==> src/rtl/mul_div_unit.sv <==
// Iterative RV32M multiply/divide unit: shift-add multiply, restoring divide,
// one bit per cycle, with sign fixup and fast paths for divide corner cases.
module mul_div_unit #(
   parameter int XLEN  = 32,
   parameter int CNT_W = $clog2(XLEN) + 1
) (
   input  logic            clk_i,
   input  logic            rst_i,
   input  logic            start_i,
   input  logic [2:0]      funct3_i,
   input  logic [XLEN-1:0] rs1_i,
   input  logic [XLEN-1:0] rs2_i,
   input  logic            kill_i,
   output logic            ready_o,
   output logic            busy_o,
   output logic            done_o,
   output logic [XLEN-1:0] result_o
);

   typedef enum logic [1:0] {IDLE, CALC, FIXUP, DONE} state_t;

   localparam logic [XLEN-1:0]  MIN_NEG = {1'b1, {(XLEN-1){1'b0}}};
   localparam logic [CNT_W-1:0] LAST    = CNT_W'(XLEN - 1);

   state_t              state_q;
   logic [CNT_W-1:0]    cnt_q;
   logic [2:0]          op_q;
   logic                neg_q;
   logic                ready_q;
   logic                busy_q;
   logic                done_q;
   logic [2*XLEN-1:0]   acc_q;
   logic [2*XLEN-1:0]   acc_d;
   logic [XLEN-1:0]     b_q;
   logic [XLEN-1:0]     result_q;

   logic                sgn1;
   logic                sgn2;
   logic                a_neg;
   logic                b_neg;
   logic                is_div;
   logic                div0;
   logic                ovf;
   logic                neg_in;
   logic [XLEN-1:0]     a_mag;
   logic [XLEN-1:0]     b_mag;
   logic [XLEN-1:0]     spec_res;

   always_comb begin
      is_div   = funct3_i[2];
      sgn2     = (funct3_i == 3'b001) || (funct3_i == 3'b100) ||
                 (funct3_i == 3'b110);
      sgn1     = sgn2 || (funct3_i == 3'b010);
      a_neg    = sgn1 & rs1_i[XLEN-1];
      b_neg    = sgn2 & rs2_i[XLEN-1];
      a_mag    = a_neg ? -rs1_i : rs1_i;
      b_mag    = b_neg ? -rs2_i : rs2_i;
      // remainder follows the dividend sign, everything else the xor
      neg_in   = (funct3_i == 3'b110) ? a_neg : (a_neg ^ b_neg);
      div0     = is_div && (rs2_i == '0);
      ovf      = is_div && !funct3_i[0] &&
                 (rs1_i == MIN_NEG) && (rs2_i == '1);
      spec_res = funct3_i[1] ? (div0 ? rs1_i : '0)
                             : (div0 ? '1 : rs1_i);
   end

   logic [XLEN:0] msum;
   logic [XLEN:0] dtrial;

   always_comb begin
      msum   = {1'b0, acc_q[2*XLEN-1:XLEN]} +
               (acc_q[0] ? {1'b0, b_q} : '0);
      dtrial = acc_q[2*XLEN-1:XLEN-1] - {1'b0, b_q};
      if (op_q[2]) begin
         acc_d = dtrial[XLEN] ? {acc_q[2*XLEN-2:0], 1'b0}
                              : {dtrial[XLEN-1:0], acc_q[XLEN-2:0], 1'b1};
      end else begin
         acc_d = {msum, acc_q[XLEN-1:1]};
      end
   end

   logic [2*XLEN-1:0] prod_s;
   logic [XLEN-1:0]   part;
   logic [XLEN-1:0]   fix_res;

   always_comb begin
      prod_s  = neg_q ? -acc_q : acc_q;
      part    = '0;
      fix_res = '0;
      if (op_q[2]) begin
         part    = op_q[1] ? acc_q[2*XLEN-1:XLEN] : acc_q[XLEN-1:0];
         fix_res = neg_q ? -part : part;
      end else begin
         fix_res = (op_q[1:0] == 2'b00) ? prod_s[XLEN-1:0]
                                        : prod_s[2*XLEN-1:XLEN];
      end
   end

   always_ff @(posedge clk_i or negedge rst_i) begin
      if (!rst_i) begin
         state_q  <= IDLE;
         cnt_q    <= '0;
         op_q     <= '0;
         neg_q    <= 1'b0;
         ready_q  <= 1'b1;
         busy_q   <= 1'b0;
         done_q   <= 1'b0;
         acc_q    <= '0;
         b_q      <= '0;
         result_q <= '0;
      end else if (kill_i) begin
         state_q <= IDLE;
         cnt_q   <= '0;
         ready_q <= 1'b1;
         busy_q  <= 1'b0;
         done_q  <= 1'b0;
      end else begin
         case (state_q)
            IDLE: begin
               if (start_i) begin
                  op_q    <= funct3_i;
                  neg_q   <= neg_in;
                  cnt_q   <= '0;
                  ready_q <= 1'b0;
                  busy_q  <= 1'b1;
                  // divide shifts the dividend out of the low half,
                  // multiply shifts the multiplier out of it
                  acc_q   <= {{XLEN{1'b0}}, is_div ? a_mag : b_mag};
                  b_q     <= is_div ? b_mag : a_mag;
                  if (div0 || ovf) begin
                     result_q <= spec_res;
                     done_q   <= 1'b1;
                     state_q  <= DONE;
                  end else begin
                     state_q  <= CALC;
                  end
               end
            end
            CALC: begin
               acc_q <= acc_d;
               cnt_q <= cnt_q + CNT_W'(1);
               if (cnt_q == LAST) state_q <= FIXUP;
            end
            FIXUP: begin
               result_q <= fix_res;
               done_q   <= 1'b1;
               state_q  <= DONE;
            end
            DONE: begin
               done_q  <= 1'b0;
               busy_q  <= 1'b0;
               ready_q <= 1'b1;
               cnt_q   <= '0;
               state_q <= IDLE;
            end
            default: state_q <= IDLE;
         endcase
      end
   end

   assign ready_o  = ready_q;
   assign busy_o   = busy_q;
   assign done_o   = done_q;
   assign result_o = result_q;

endmodule

==> config.mk <==
export PLATFORM = ihp-sg13g2
export DESIGN_NAME = mul_div_unit
export DESIGN_NICKNAME = d
export VERILOG_FILES = /design/src/rtl/mul_div_unit.sv
export SDC_FILE = /design/constraint.sdc
export NUM_CORES = 1
export LEC_CHECK = 0
export BUFFER_PORTS_ARGS = -buffer_cell sg13g2_buf_2
export CAP_MARGIN = 10
export CELL_PAD_IN_SITES_DETAIL_PLACEMENT = 0
export CELL_PAD_IN_SITES_GLOBAL_PLACEMENT = 1
export CORE_UTILIZATION = 49
export DETAILED_ROUTE_END_ITERATION = 8
export PLACE_DENSITY_LB_ADDON = 0.1
export SYNTH_ARGS = -nofsm -noshare
export SYNTH_HDL_FRONTEND = slang
export SYNTH_SLANG_ARGS = --single-unit
==> constraint.sdc <==
create_clock -name clk_i -period 3.6 [get_ports clk_i]
set_clock_uncertainty 0.2 [all_clocks]
set_input_delay 0.36 -clock clk_i [delete_from_list [all_inputs] [get_ports clk_i]]
set_output_delay 0.36 -clock clk_i [all_outputs]
set_load 0.05 [all_outputs]
# Yosys cells after proc, flatten, opt, wreduce, memory -nomap -nowiden

Index checks and enable logic that the tools add are counted.

Register bits: 143
Bits of input ports: 71
Word-level logic and storage cells: 99

Add/subtract/negate cells: 7
Eq/ne operators: 15
Mux-type cells: 39
Bitwise logic cells: 4
Reductions and logical operators: 24

Operators with widths:

| kind                                                                   | count |
|---|---|
| 32-bit 2-to-1 mux                                                      | 14 |
| 64-bit 2-to-1 mux                                                      | 4 |
| 64-bit case mux with 2 select lines                                    | 1 |
| 32-bit negator                                                         | 3 |
| 32-bit equality test (second input constant)                           | 2 |
| 64-bit negator                                                         | 1 |
| 32-bit case mux with 2 select lines                                    | 1 |
| 32-bit by 32-bit adder with 33-bit output                              | 1 |
| 33-bit by 32-bit subtractor with 33-bit output                         | 1 |
| 32-bit zero test                                                       | 1 |
| 6-bit case mux with 3 select lines                                     | 1 |
| 6-bit 2-to-1 mux                                                       | 2 |
| 3-bit inequality test (second input constant)                          | 3 |
| 3-bit AND reduction                                                    | 3 |
| 1-bit 2-to-1 mux                                                       | 8 |
| 2-bit 2-to-1 mux                                                       | 4 |
| 2-bit case mux with 4 select lines                                     | 1 |
| 4-bit nonzero test                                                     | 2 |
| 6-bit by 1-bit adder with 6-bit output (second input constant)         | 1 |
| 3-bit equality test (second input constant)                            | 2 |
| 6-bit by 5-bit equality test with 1-bit output (second input constant) | 1 |
| 2-bit AND reduction                                                    | 3 |
| 2-bit equality test (second input constant)                            | 2 |
| 1-bit logical AND                                                      | 4 |
| other kinds (15)                                                       | 23 |

# Longest topological paths before layout

Gate-level depths: netlist of the first run.

Depth after elaboration: 9
Depth in mapped cells: 22

# Least setup slack after synthesis of the first run

No wires, ideal clock.

Path kind: register to register
Start: register acc_q[0]
End: register result_q[29] (netlist: result_o[29])
Library setup time: 124 ps
Arrival time: 2,517 ps
Data required time: 3,276 ps
Setup slack: 759 ps
Stages on the path, launching flop included: 22
Path through: dfrbpq_1 -> buf_8 -> or4_1 -> nor4_2 -> and4_1 -> buf_4 -> nand4_1 -> nand3b_1 -> buf_4 -> or4_1 -> buf_4 -> nand3b_1 -> buf_4 -> or3_1 -> buf_4 -> or3_1 -> buf_4 -> o21ai_1 -> xor2_1 -> nand2_1 -> a22oi_1 -> o21ai_1

Longest elaborated chain between the ends: 5
Elaborated cells between the ends (all ways): 8
Classes of those cells: add/sub: 2; mux: 6

RTL lines:

| item                                                       | RTL line | source |
|---|---|---|
| start, declared                                            | 32       | `logic [2*XLEN-1:0] acc_q;` |
| start signal, assigned                                     | 128      | `acc_q <= {{XLEN{1'b0}}, is_div ? a_mag : b_mag};` |
| 64-bit negator / 32-bit 2-to-1 mux (equally long branches) | 87, 91   |  |
| 64-bit 2-to-1 mux / 32-bit negator (equally long branches) | 87, 92   |  |
| 32-bit 2-to-1 mux (on tied branches)                       | 94, 92   |  |
| 32-bit 2-to-1 mux (*)                                      | 90       | `if (op_q[2]) begin` |
| 32-bit case mux with 2 select lines (*)                    | 118      | `case (state_q)` |
| end signal, assigned                                       | 131      | `result_q <= spec_res;` |
| end signal, assigned                                       | 145      | `result_q <= fix_res;` |
| end, declared                                              | 35       | `logic [XLEN-1:0] result_q;` |

Every way passes the cells marked *; elsewhere a longest branch is shown, timed or not.
A chain may end at the register's enable or synchronous reset.

# Worst setup path after layout of the first run

Start: register acc_q[46]
End: register acc_q[35]

Longest elaborated chain between the ends: 4

RTL lines:

| item                                           | RTL line | source |
|---|---|---|
| 33-bit by 32-bit subtractor with 33-bit output | 73       | `dtrial = acc_q[2*XLEN-1:XLEN-1] - {1'b0, b_q};` |
| 64-bit 2-to-1 mux                              | 75       | `acc_d = dtrial[XLEN] ? {acc_q[2*XLEN-2:0], 1'b0}` |
| 64-bit 2-to-1 mux                              | 74       | `if (op_q[2]) begin` |
| 64-bit case mux with 2 select lines            | 118      |  |

Every way passes these cells.

==> results_dict.tcl, run 1 <==
set metrics [dict create \
    yosysWarnings 1 \
    overflow 0 \
    synth_area_sq_um 29700 \
    p_leak_uw 1.88 \
    register_area_sq_um 7010 \
    violations "fanout limit" \
    place_area_sq_um 29800 \
    synth_top_cell_by_area "dfrbpq_1" \
    ios 106 \
    clock.fmax_ghz 0.321 \
    clock_sinks 143 \
    core_area_sq_um 59500 \
    synthCells 2437 \
    end_kind "flop" \
    synth_seq_cells 143 \
    die_w_um 281 \
    cp_max_fo 7 \
    area_growth_pct 5.65 \
    critPathTopFamily "compound AO/OA/AOI/OAI gates" \
    viasPerCell 6.63 \
    synth_top_area_frac 0.236 \
    tightest_slew_ns 0.587 \
    routedWlPerCell_um 30.0 \
    power_density_nw_per_um2 304 \
    dr.pass1.iters 5 \
    dieArea_sq_um 79100 \
    reg2reg_depth 16 \
    drv_slew 0 \
    ir_worst_vdd_mv 8.75 \
    rows 64 \
    ant_nets 0 \
    clkTransAtPathRegs_ns 0.03 \
    maxCapViolCount 0 \
    period_minus_slack_ns 3.11 \
    nFillCells 3637 \
    antennaDiodeCount 0 \
    drv_fanout 1 \
    hpwl_um 61700 \
    timing.hold.worst_path_depth 2 \
    grt_pass1_vias 16600 \
    cts_root_buffer "buf_8" \
    tns_ns 0 \
    htree_levels 5 \
    synth_most_common_cell "o21ai_1" \
    path_cells "inv_1 -> a221oi_1 -> o21ai_1 -> a21o_1 -> nor2_1 -> a221oi_1 -> a221oi_1 -> or3_1 -> nand4_1 -> nor4_1 -> nor4_2 -> buf_2 -> buf_1 -> nand3_1 -> xnor2_1 -> o21ai_1" \
    synth_nets 2508 \
    io_buffers 105 \
    grt_max_degree 17 \
    rsz0062_at_grt "no" \
    r2r_end "acc_q[35]" \
    hold_path.class "in -> reg" \
    clock_latency_ns 0.38 \
    cp-start-kind "flop" \
    vias 16700 \
    path_common_cell "a221oi_1" \
    grt_usage 0.124 \
    hold_slack_ns 0.0496 \
    max_slew_margin 0.766 \
    hold_buffers 2 \
    multi_input_area_sq_um 19500 \
    drc_errors 0 \
    period_share 0.865 \
    r2r_setup_slack_ns 0.49 \
    dp_cells 2454 \
    hold_violations 0 \
    design_area_sq_um 31400 \
    cts_setup_buffers 0 \
    crit_type "reg -> reg" \
    post_cts_resized 0 \
    drt_wl_total_um 75700 \
    ys_top_cells_by_area "dfrbpq_1 24%, o21ai_1 9.8%, xnor2_1 8.5%" \
    grt_pass1_wl_um 115000 \
    cts_buffers 49 \
    setup_violations 0 \
    nets 2578 \
    ys_types 35 \
    worstHoldStart "funct3_i[0]" \
    fp.dieH_um 281 \
    initial_core_util 0.500 \
    crit_start "acc_q[46]" \
    arrival_ns 3.18 \
    cts_tree "built" \
    finalNonFillerCells 2520 \
    yosysSeqAreaShare 0.236 \
    holdPathEnd "op_q[0]" \
    drtIter0Drc 1046 \
    drive_gt1_frac 0.0663 \
    synth_commonest_cells "322 x o21ai_1, 287 x nand2_1, 275 x buf_1" \
    critical_path_required_ns 3.66 \
    gp_congestion 0.550 \
    tap_cells 0 \
    cp_slowest_stage_delay_ns 0.29 \
    synthFlopType "dfrbpq_1" \
    synth.avg_cell_area_sq_um 12.2 \
    path_buf_inv 3 \
    r2r_start "acc_q[46]" \
    crit_path_top_delay_cell "a221oi_1" \
    antenna_found_initial 0 \
    cts_buffer_depth 3 \
    status "complete, but fails checks" \
]
cell families after synthesis:
family / after synthesis / share of synthesized area
simple gates: 836 / 0.241
xor+xnor: 266 / 0.130
flops: 143 / 0.236
mux: 109 / 0.0665
compound gates: 662 / 0.220
buf+inv: 421 / 0.107
through the flow:
stage	setup slack, ns	util	power [uW]
finish	0.486	0.528	9550
global route	0.172	0.528	10100
CTS	0.495	0.528	9510
detailed placement	0.235	0.501	7510
global placement	0.326	0.501	7470
floorplan	0.759	-	6470
registers in the layout (all words and copies together) (netlist names):
name / cells
acc_q: 64
busy_o: 1
op_q: 3
neg_q: 1
b_q: 32
result_o: 32
done_o: 1
state_q: 2
cnt_q: 6
ready_o: 1
cell usage in the layout (no fill, tap or decap), types with 49 or more instances in the layout:
| cell type | netlist | final |
|---|---|---|
| a21oi_1 | 176 | 176 |
| a22oi_1 | 84 | 84 |
| buf_1 | 275 | 254 |
| buf_2 | 48 | 107 |
| dfrbpq_1 | 143 | 143 |
| inv_1 | 76 | 91 |
| mux2_1 | 109 | 109 |
| nand2_1 | 287 | 287 |
| nand2b_1 | 57 | 57 |
| nor2_1 | 158 | 158 |
| nor2b_1 | 49 | 49 |
| nor3_1 | 54 | 54 |
| o21ai_1 | 322 | 322 |
| xnor2_1 | 175 | 175 |
| xor2_1 | 91 | 91 |
worst max path at each step:
stage	depth (start not counted)	end
2_1_floorplan	21	result_o[29]
3_3_place_gp	17	result_o[16]
3_5_place_dp	17	result_o[31]
4_1_cts	16	acc_q[32]
5_1_grt	16	result_o[31]
6_report	16	acc_q[35]
area by class of cell:
| type | instances | area share |
|---|---|---|
| Multi-Input combinational cell | 1873 | 0.622 |
| Sequential cell | 143 | 0.223 |
| Timing Repair Buffer | 364 | 0.0911 |
| Clock buffer | 49 | 0.0479 |
| Inverter | 76 | 0.0132 |
| Clock inverter | 15 | 0.00260 |
per-layer routing:
metal	part of all wire	up-vias	global-route usage	wire length (um)
Metal1	-	8473	-	-
Metal2	0.46	7793	0.274	34500
Metal3	0.51	430	0.224	38400
Metal4	0.037	6	0.00124	2770
Metal5	0.00050	-	0	38
power by group:
group / total (uW) / switching [uW] / internal, uW
Clock: 1980 / 647 / 1330
Sequential: 3190 / 406 / 2780
Combinational: 4380 / 2670 / 1710
(Power assumes the default switching activity.)
==> inputs of run 2 (changes only) <==
Settings changed: CELL_PAD_IN_SITES_DETAIL_PLACEMENT 0 to default, CELL_PAD_IN_SITES_GLOBAL_PLACEMENT 1 to default, CORE_UTILIZATION 49 to 60, PLACE_DENSITY from default to 0.79, PLACE_DENSITY_LB_ADDON 0.1 to default.
Clock period 3.6 ns to 3.9 ns, I/O delays scaled along.
==> run 2 against run 1 <==
Sequential power fell by 8.5%. First-iteration DRC count rose by 43%. Critical path depth stayed put. Combinational power fell by 7.5%. Total power down 7.8%. Critical endpoint unchanged. Critical path type unchanged. Design area down 0.22%. The flow still finishes with violations (fanout limit). Core utilization is 11 points higher. Routed wire length decreased by 6.1%. Largest power group unchanged. Highest routed layer unchanged. Global-route usage up 1.7 points.
==> results_dict.tcl, run 2 (synthesis gave the netlist of run 1 again) <==
set metrics [dict create \
    fp.dieH_um 258 \
    cts_buffer_depth 3 \
    path_depth 16 \
    cts_tree "built" \
    die_w_um 258 \
    status "complete, but fails checks" \
    largest_reg_flops 64 \
    io_buffers 105 \
    overflow 0 \
    core_area_sq_um 48700 \
    vias 17300 \
    rows 58 \
    max_slew_margin 0.779 \
    metal4_wirelength_um 5470 \
    drv_fanout 1 \
    dr.pass1.iters 7 \
    path_common_cell "a221oi_1" \
    routedWlPerCell_um 28.3 \
    viasPerCell 6.88 \
    antennaDiodeCount 0 \
    critical_path_required_ns 3.94 \
    grt_usage 0.140 \
    period_minus_slack_ns 3.46 \
    setup_violations 0 \
    final_cell_mix "322 x o21ai_1, 287 x nand2_1, 249 x buf_1" \
    post_cts_resized 0 \
    clkTransAtPathRegs_ns 0.03 \
    rsz0062_at_grt "no" \
    final_common_cell "o21ai_1" \
    hold_violations 0 \
    finalPower_uw 8810 \
    hold_buffers 0 \
    area_growth_pct 5.41 \
    path_cells "nor2b_1 -> a221oi_1 -> o21ai_1 -> a21oi_2 -> or3_1 -> a221oi_1 -> a221oi_1 -> or4_1 -> nand4_1 -> nor4_1 -> nor4_2 -> buf_1 -> buf_1 -> nand3_1 -> xnor2_1 -> o21ai_1" \
    cp-start-kind "flop" \
    drt_wl_total_um 71100 \
    clock_sinks 143 \
    ir_worst_vdd_mv 6.03 \
    gp_congestion 0.570 \
    grt_max_degree 17 \
    path_buf_inv 2 \
    nets 2571 \
    grt_pass1_wl_um 110000 \
    maxCapViolCount 0 \
    cts_buffers 49 \
    tns_ns 0 \
    reg2reg_depth 16 \
    p_leak_uw 1.26 \
    antenna_found_initial 0 \
    period_share 0.887 \
    ios 106 \
    wl_metal2_um 32200 \
    hold_slack_ns 0.0532 \
    critPathTopFamily "compound AO/OA/AOI/OAI gates" \
    tap_cells 0 \
    violations "fanout limit" \
    arrival_ns 3.50 \
    drtIter0Drc 1494 \
    ant_nets 0 \
    drv_slew 0 \
    grt_pass1_vias 16400 \
    crit_type "reg -> reg" \
    clock.fmax_ghz 0.289 \
    largest_register "acc_q" \
    cp_slowest_stage_delay_ns 0.39 \
    hold_path.class "in -> async" \
    utilization 0.643 \
    r2r_setup_slack_ns 0.44 \
    hpwl_um 57300 \
    crit_path_top_delay_cell "a221oi_1" \
    route.metal3.wl_um 33300 \
    clock_latency_ns 0.38 \
    cts_setup_buffers 0 \
    cp_max_fo 8 \
    drc_errors 0 \
    power_density_nw_per_um2 281 \
    htree_levels 5 \
    dieArea_sq_um 66400 \
    cts_root_buffer "buf_8" \
    initial_core_util 0.610 \
    end_kind "flop" \
    drive_gt1_frac 0.0665 \
    routed.top_layer "Metal5" \
    tightest_slew_ns 0.555 \
]
-- run 2: cell type report --
cell class                 count  area (sq um)
multi-input combinational   1873         19500
clock inverter                15          81.6
sequential                   143          7010
fill                        2541         17400
timing repair buffer         357          2790
inverter                      76           414
clock buffer                  49          1500
-- run 2: final timing paths --
kind | from | to
setup / recovery | b_q[1] | acc_q[35]
hold / removal | rst_i | acc_q[27]
setup reg to reg | b_q[1] | acc_q[35]
hold reg to reg | b_q[17] | b_q[17]
max in group asynchronous | rst_i | acc_q[37]
min in group clk_i | kill_i | done_o
-- run 2: report_power, final --
part / switching, uW / internal, uW / total (uW)
clock: 603 / 1230 / 1830
combinational: 2480 / 1570 / 4050
sequential: 357 / 2570 / 2920
-- run 2: metal layers --
| metal | up-vias | GRT usage |
|---|---|---|
| Metal4 | 18 | 0.00893 |
| Metal1 | 8461 | - |
| Metal2 | 7947 | 0.329 |
| Metal5 | - | 0.000631 |
| Metal3 | 865 | 0.233 |
-- run 2: per-stage QoR --
stage / setup slack [ns] / area, sq um / instances
2_1_floorplan: 1.03 / 29700 / 2437
3_3_place_gp: 0.466 / 29800 / 2449
3_5_place_dp: 0.418 / 29800 / 2449
4_1_cts: 0.517 / 31300 / 2513
5_1_grt: 0.185 / 31300 / 2513
6_report: 0.441 / 31300 / 2513
-- run 2: worst reg2reg max path, stage by stage, from the launching register on --
cell      delay (ns)
dfrbpq_1        0.28
nor2b_1         0.16
a221oi_1        0.09
o21ai_1         0.22
a21oi_2         0.10
or3_1           0.21
a221oi_1        0.39
a221oi_1        0.26
or4_1           0.25
nand4_1         0.08
nor4_1          0.08
nor4_2          0.15
buf_1           0.24
buf_1           0.27
nand3_1         0.14
xnor2_1         0.12
o21ai_1         0.08
==> inputs of run 3 (changes only) <==
Settings changed: CELL_PAD_IN_SITES_DETAIL_PLACEMENT from default to 1, CELL_PAD_IN_SITES_GLOBAL_PLACEMENT from default to 1, CORE_UTILIZATION 60 to 53, PLACE_DENSITY 0.79 to default, PLACE_DENSITY_LB_ADDON from default to 0.1.
==> run 3 against run 2 <==
The run still ends with fanout limit unresolved. Clock-buffer cell count is the same. First-iteration DRC count is 29% lower. Critical path depth rose by 1. Setup slack improved by 0.10 ns. Via count up 0.21%. Largest power group unchanged.
==> results_dict.tcl, run 3 (synthesis gave the netlist of run 1 again) <==
set metrics [dict create \
    grt_max_degree 17 \
    maxCapViolCount 0 \
    post_cts_resized 0 \
    period_minus_slack_ns 3.36 \
    setup_violations 0 \
    clkTransAtPathRegs_ns 0.03 \
    holdPathEnd "done_o" \
    viasPerCell 6.88 \
    cp-start-kind "flop" \
    drv_fanout 1 \
    end_kind "flop" \
    nFillCells 4097 \
    rsz0062_at_grt "no" \
    gp_congestion 0.546 \
    utilization 0.567 \
    drt_wl_total_um 81600 \
    die_w_um 272 \
    drc_errors 0 \
    tap_cells 0 \
    fp.dieH_um 272 \
    dieArea_sq_um 73900 \
    io_buffers 105 \
    hold_violations 0 \
    core_area_sq_um 55300 \
    r2r_start "acc_q[32]" \
    crit_type "reg -> reg" \
    grt_usage 0.143 \
    r2r_end "acc_q[40]" \
    max_slew_margin 0.764 \
    cts_root_buffer "buf_8" \
    ios 106 \
    tns_ns 0 \
    area_growth_pct 5.54 \
    path_cells "buf_1 -> nand2b_1 -> a221oi_1 -> o21ai_1 -> a21oi_2 -> or3_1 -> a221oi_1 -> a221oi_1 -> or3_1 -> nand4_1 -> nor4_1 -> nor4_2 -> buf_2 -> buf_1 -> o21ai_1 -> xnor2_1 -> o21ai_1" \
    clock_latency_ns 0.38 \
    cts_tree "built" \
    cp_max_fo 8 \
    drtIter0Drc 1058 \
    drive_gt1_frac 0.0667 \
    path_buf_inv 3 \
    hpwl_um 65900 \
    clock_sinks 143 \
    r2r_setup_slack_ns 0.54 \
    overflow 0 \
    cp_slowest_stage_delay_ns 0.31 \
    power_density_nw_per_um2 285 \
    grt_pass1_wl_um 124000 \
    tightest_slew_ns 0.591 \
    hold_path.class "in -> reg" \
    path_depth 17 \
    clock.fmax_ghz 0.298 \
    routedWlPerCell_um 32.4 \
    initial_core_util 0.537 \
    antennaDiodeCount 0 \
    timing.hold.worst_path_depth 4 \
    arrival_ns 3.40 \
    htree_levels 5 \
    metal4_wirelength_um 3600 \
    ir_worst_vdd_mv 15.7 \
    reg2reg_depth 17 \
    nets 2576 \
    ant_nets 0 \
    status "complete, but fails checks" \
    cts_setup_buffers 0 \
    vias 17300 \
    largest_reg_flops 64 \
    dr.pass1.iters 6 \
    crit_path_top_delay_cell "a221oi_1" \
    critPathTopFamily "compound AO/OA/AOI/OAI gates" \
    antenna_found_initial 0 \
    cts_buffers 49 \
    grt_pass1_vias 17500 \
    critical_path_required_ns 3.94 \
    p_leak_uw 1.38 \
    rows 62 \
    wl_metal2_um 39200 \
    violations "fanout limit" \
    final_cell_mix "322 x o21ai_1, 287 x nand2_1, 253 x buf_1" \
    cts_buffer_depth 3 \
    worstHoldStart "kill_i" \
    hold_buffers 0 \
    final_common_cell "o21ai_1" \
    largest_register "acc_q" \
    drv_slew 0 \
    period_share 0.860 \
    route.metal3.wl_um 38700 \
]
run 3: cell type report:
type	instances	area, sq um	share of cell area
clock buffer	49	1500	0.0479
clock inverter	15	81.6	0.00260
inverter	76	414	0.0132
multi-input combinational	1873	19500	0.623
sequential	143	7010	0.223
timing repair buffer	362	2830	0.0902
run 3: tightest hold or removal path, delay by kind of cell:
kind,cells,cell delay [ns]
simple gates,3,0.14
buf+inv,1,0.06
run 3: metal layers:
| metal | vias to the layer above | share of wire | track usage |
|---|---|---|---|
| Metal1 | 8467 | - | - |
| Metal2 | 8266 | 0.48 | 0.335 |
| Metal3 | 577 | 0.47 | 0.244 |
| Metal4 | 17 | 0.044 | 0.00186 |
| Metal5 | - | 0.0020 | 0 |
run 3: metrics by stage:
stage | setup slack [ns] | area, sq um | power, uW | hold slack, ns | instances
floorplan | 1.03 | 29700 | 5970 | 0.0823 | 2437
global placement | 0.527 | 29800 | 6880 | 0.0753 | 2454
detailed placement | 0.424 | 29800 | 7020 | 0.0866 | 2454
CTS | 0.578 | 31400 | 8880 | 0.0295 | 2518
global route | 0.247 | 31400 | 9450 | 0.0451 | 2518
finish | 0.544 | 31400 | 8930 | 0.0578 | 2518
run 3: power by group:
group,internal [uW],switching [uW]
registers,2570,369
clock network,1230,599
logic,1580,2580
total,5380,3550
run 3: how the worst max path moves through the flow:
| stage | from | endpoint | slack [ns] |
|---|---|---|---|
| 5_1_grt | acc_q[32] | acc_q[40] | 0.25 |
| 4_1_cts | acc_q[32] | acc_q[40] | 0.58 |
| 3_3_place_gp | rs2_i[0] | result_o[17] | 0.53 |
| 6_report | acc_q[32] | acc_q[40] | 0.54 |
| 3_5_place_dp | rs2_i[0] | result_o[17] | 0.42 |
| 2_1_floorplan | rs1_i[1] | result_o[21] | 1.03 |
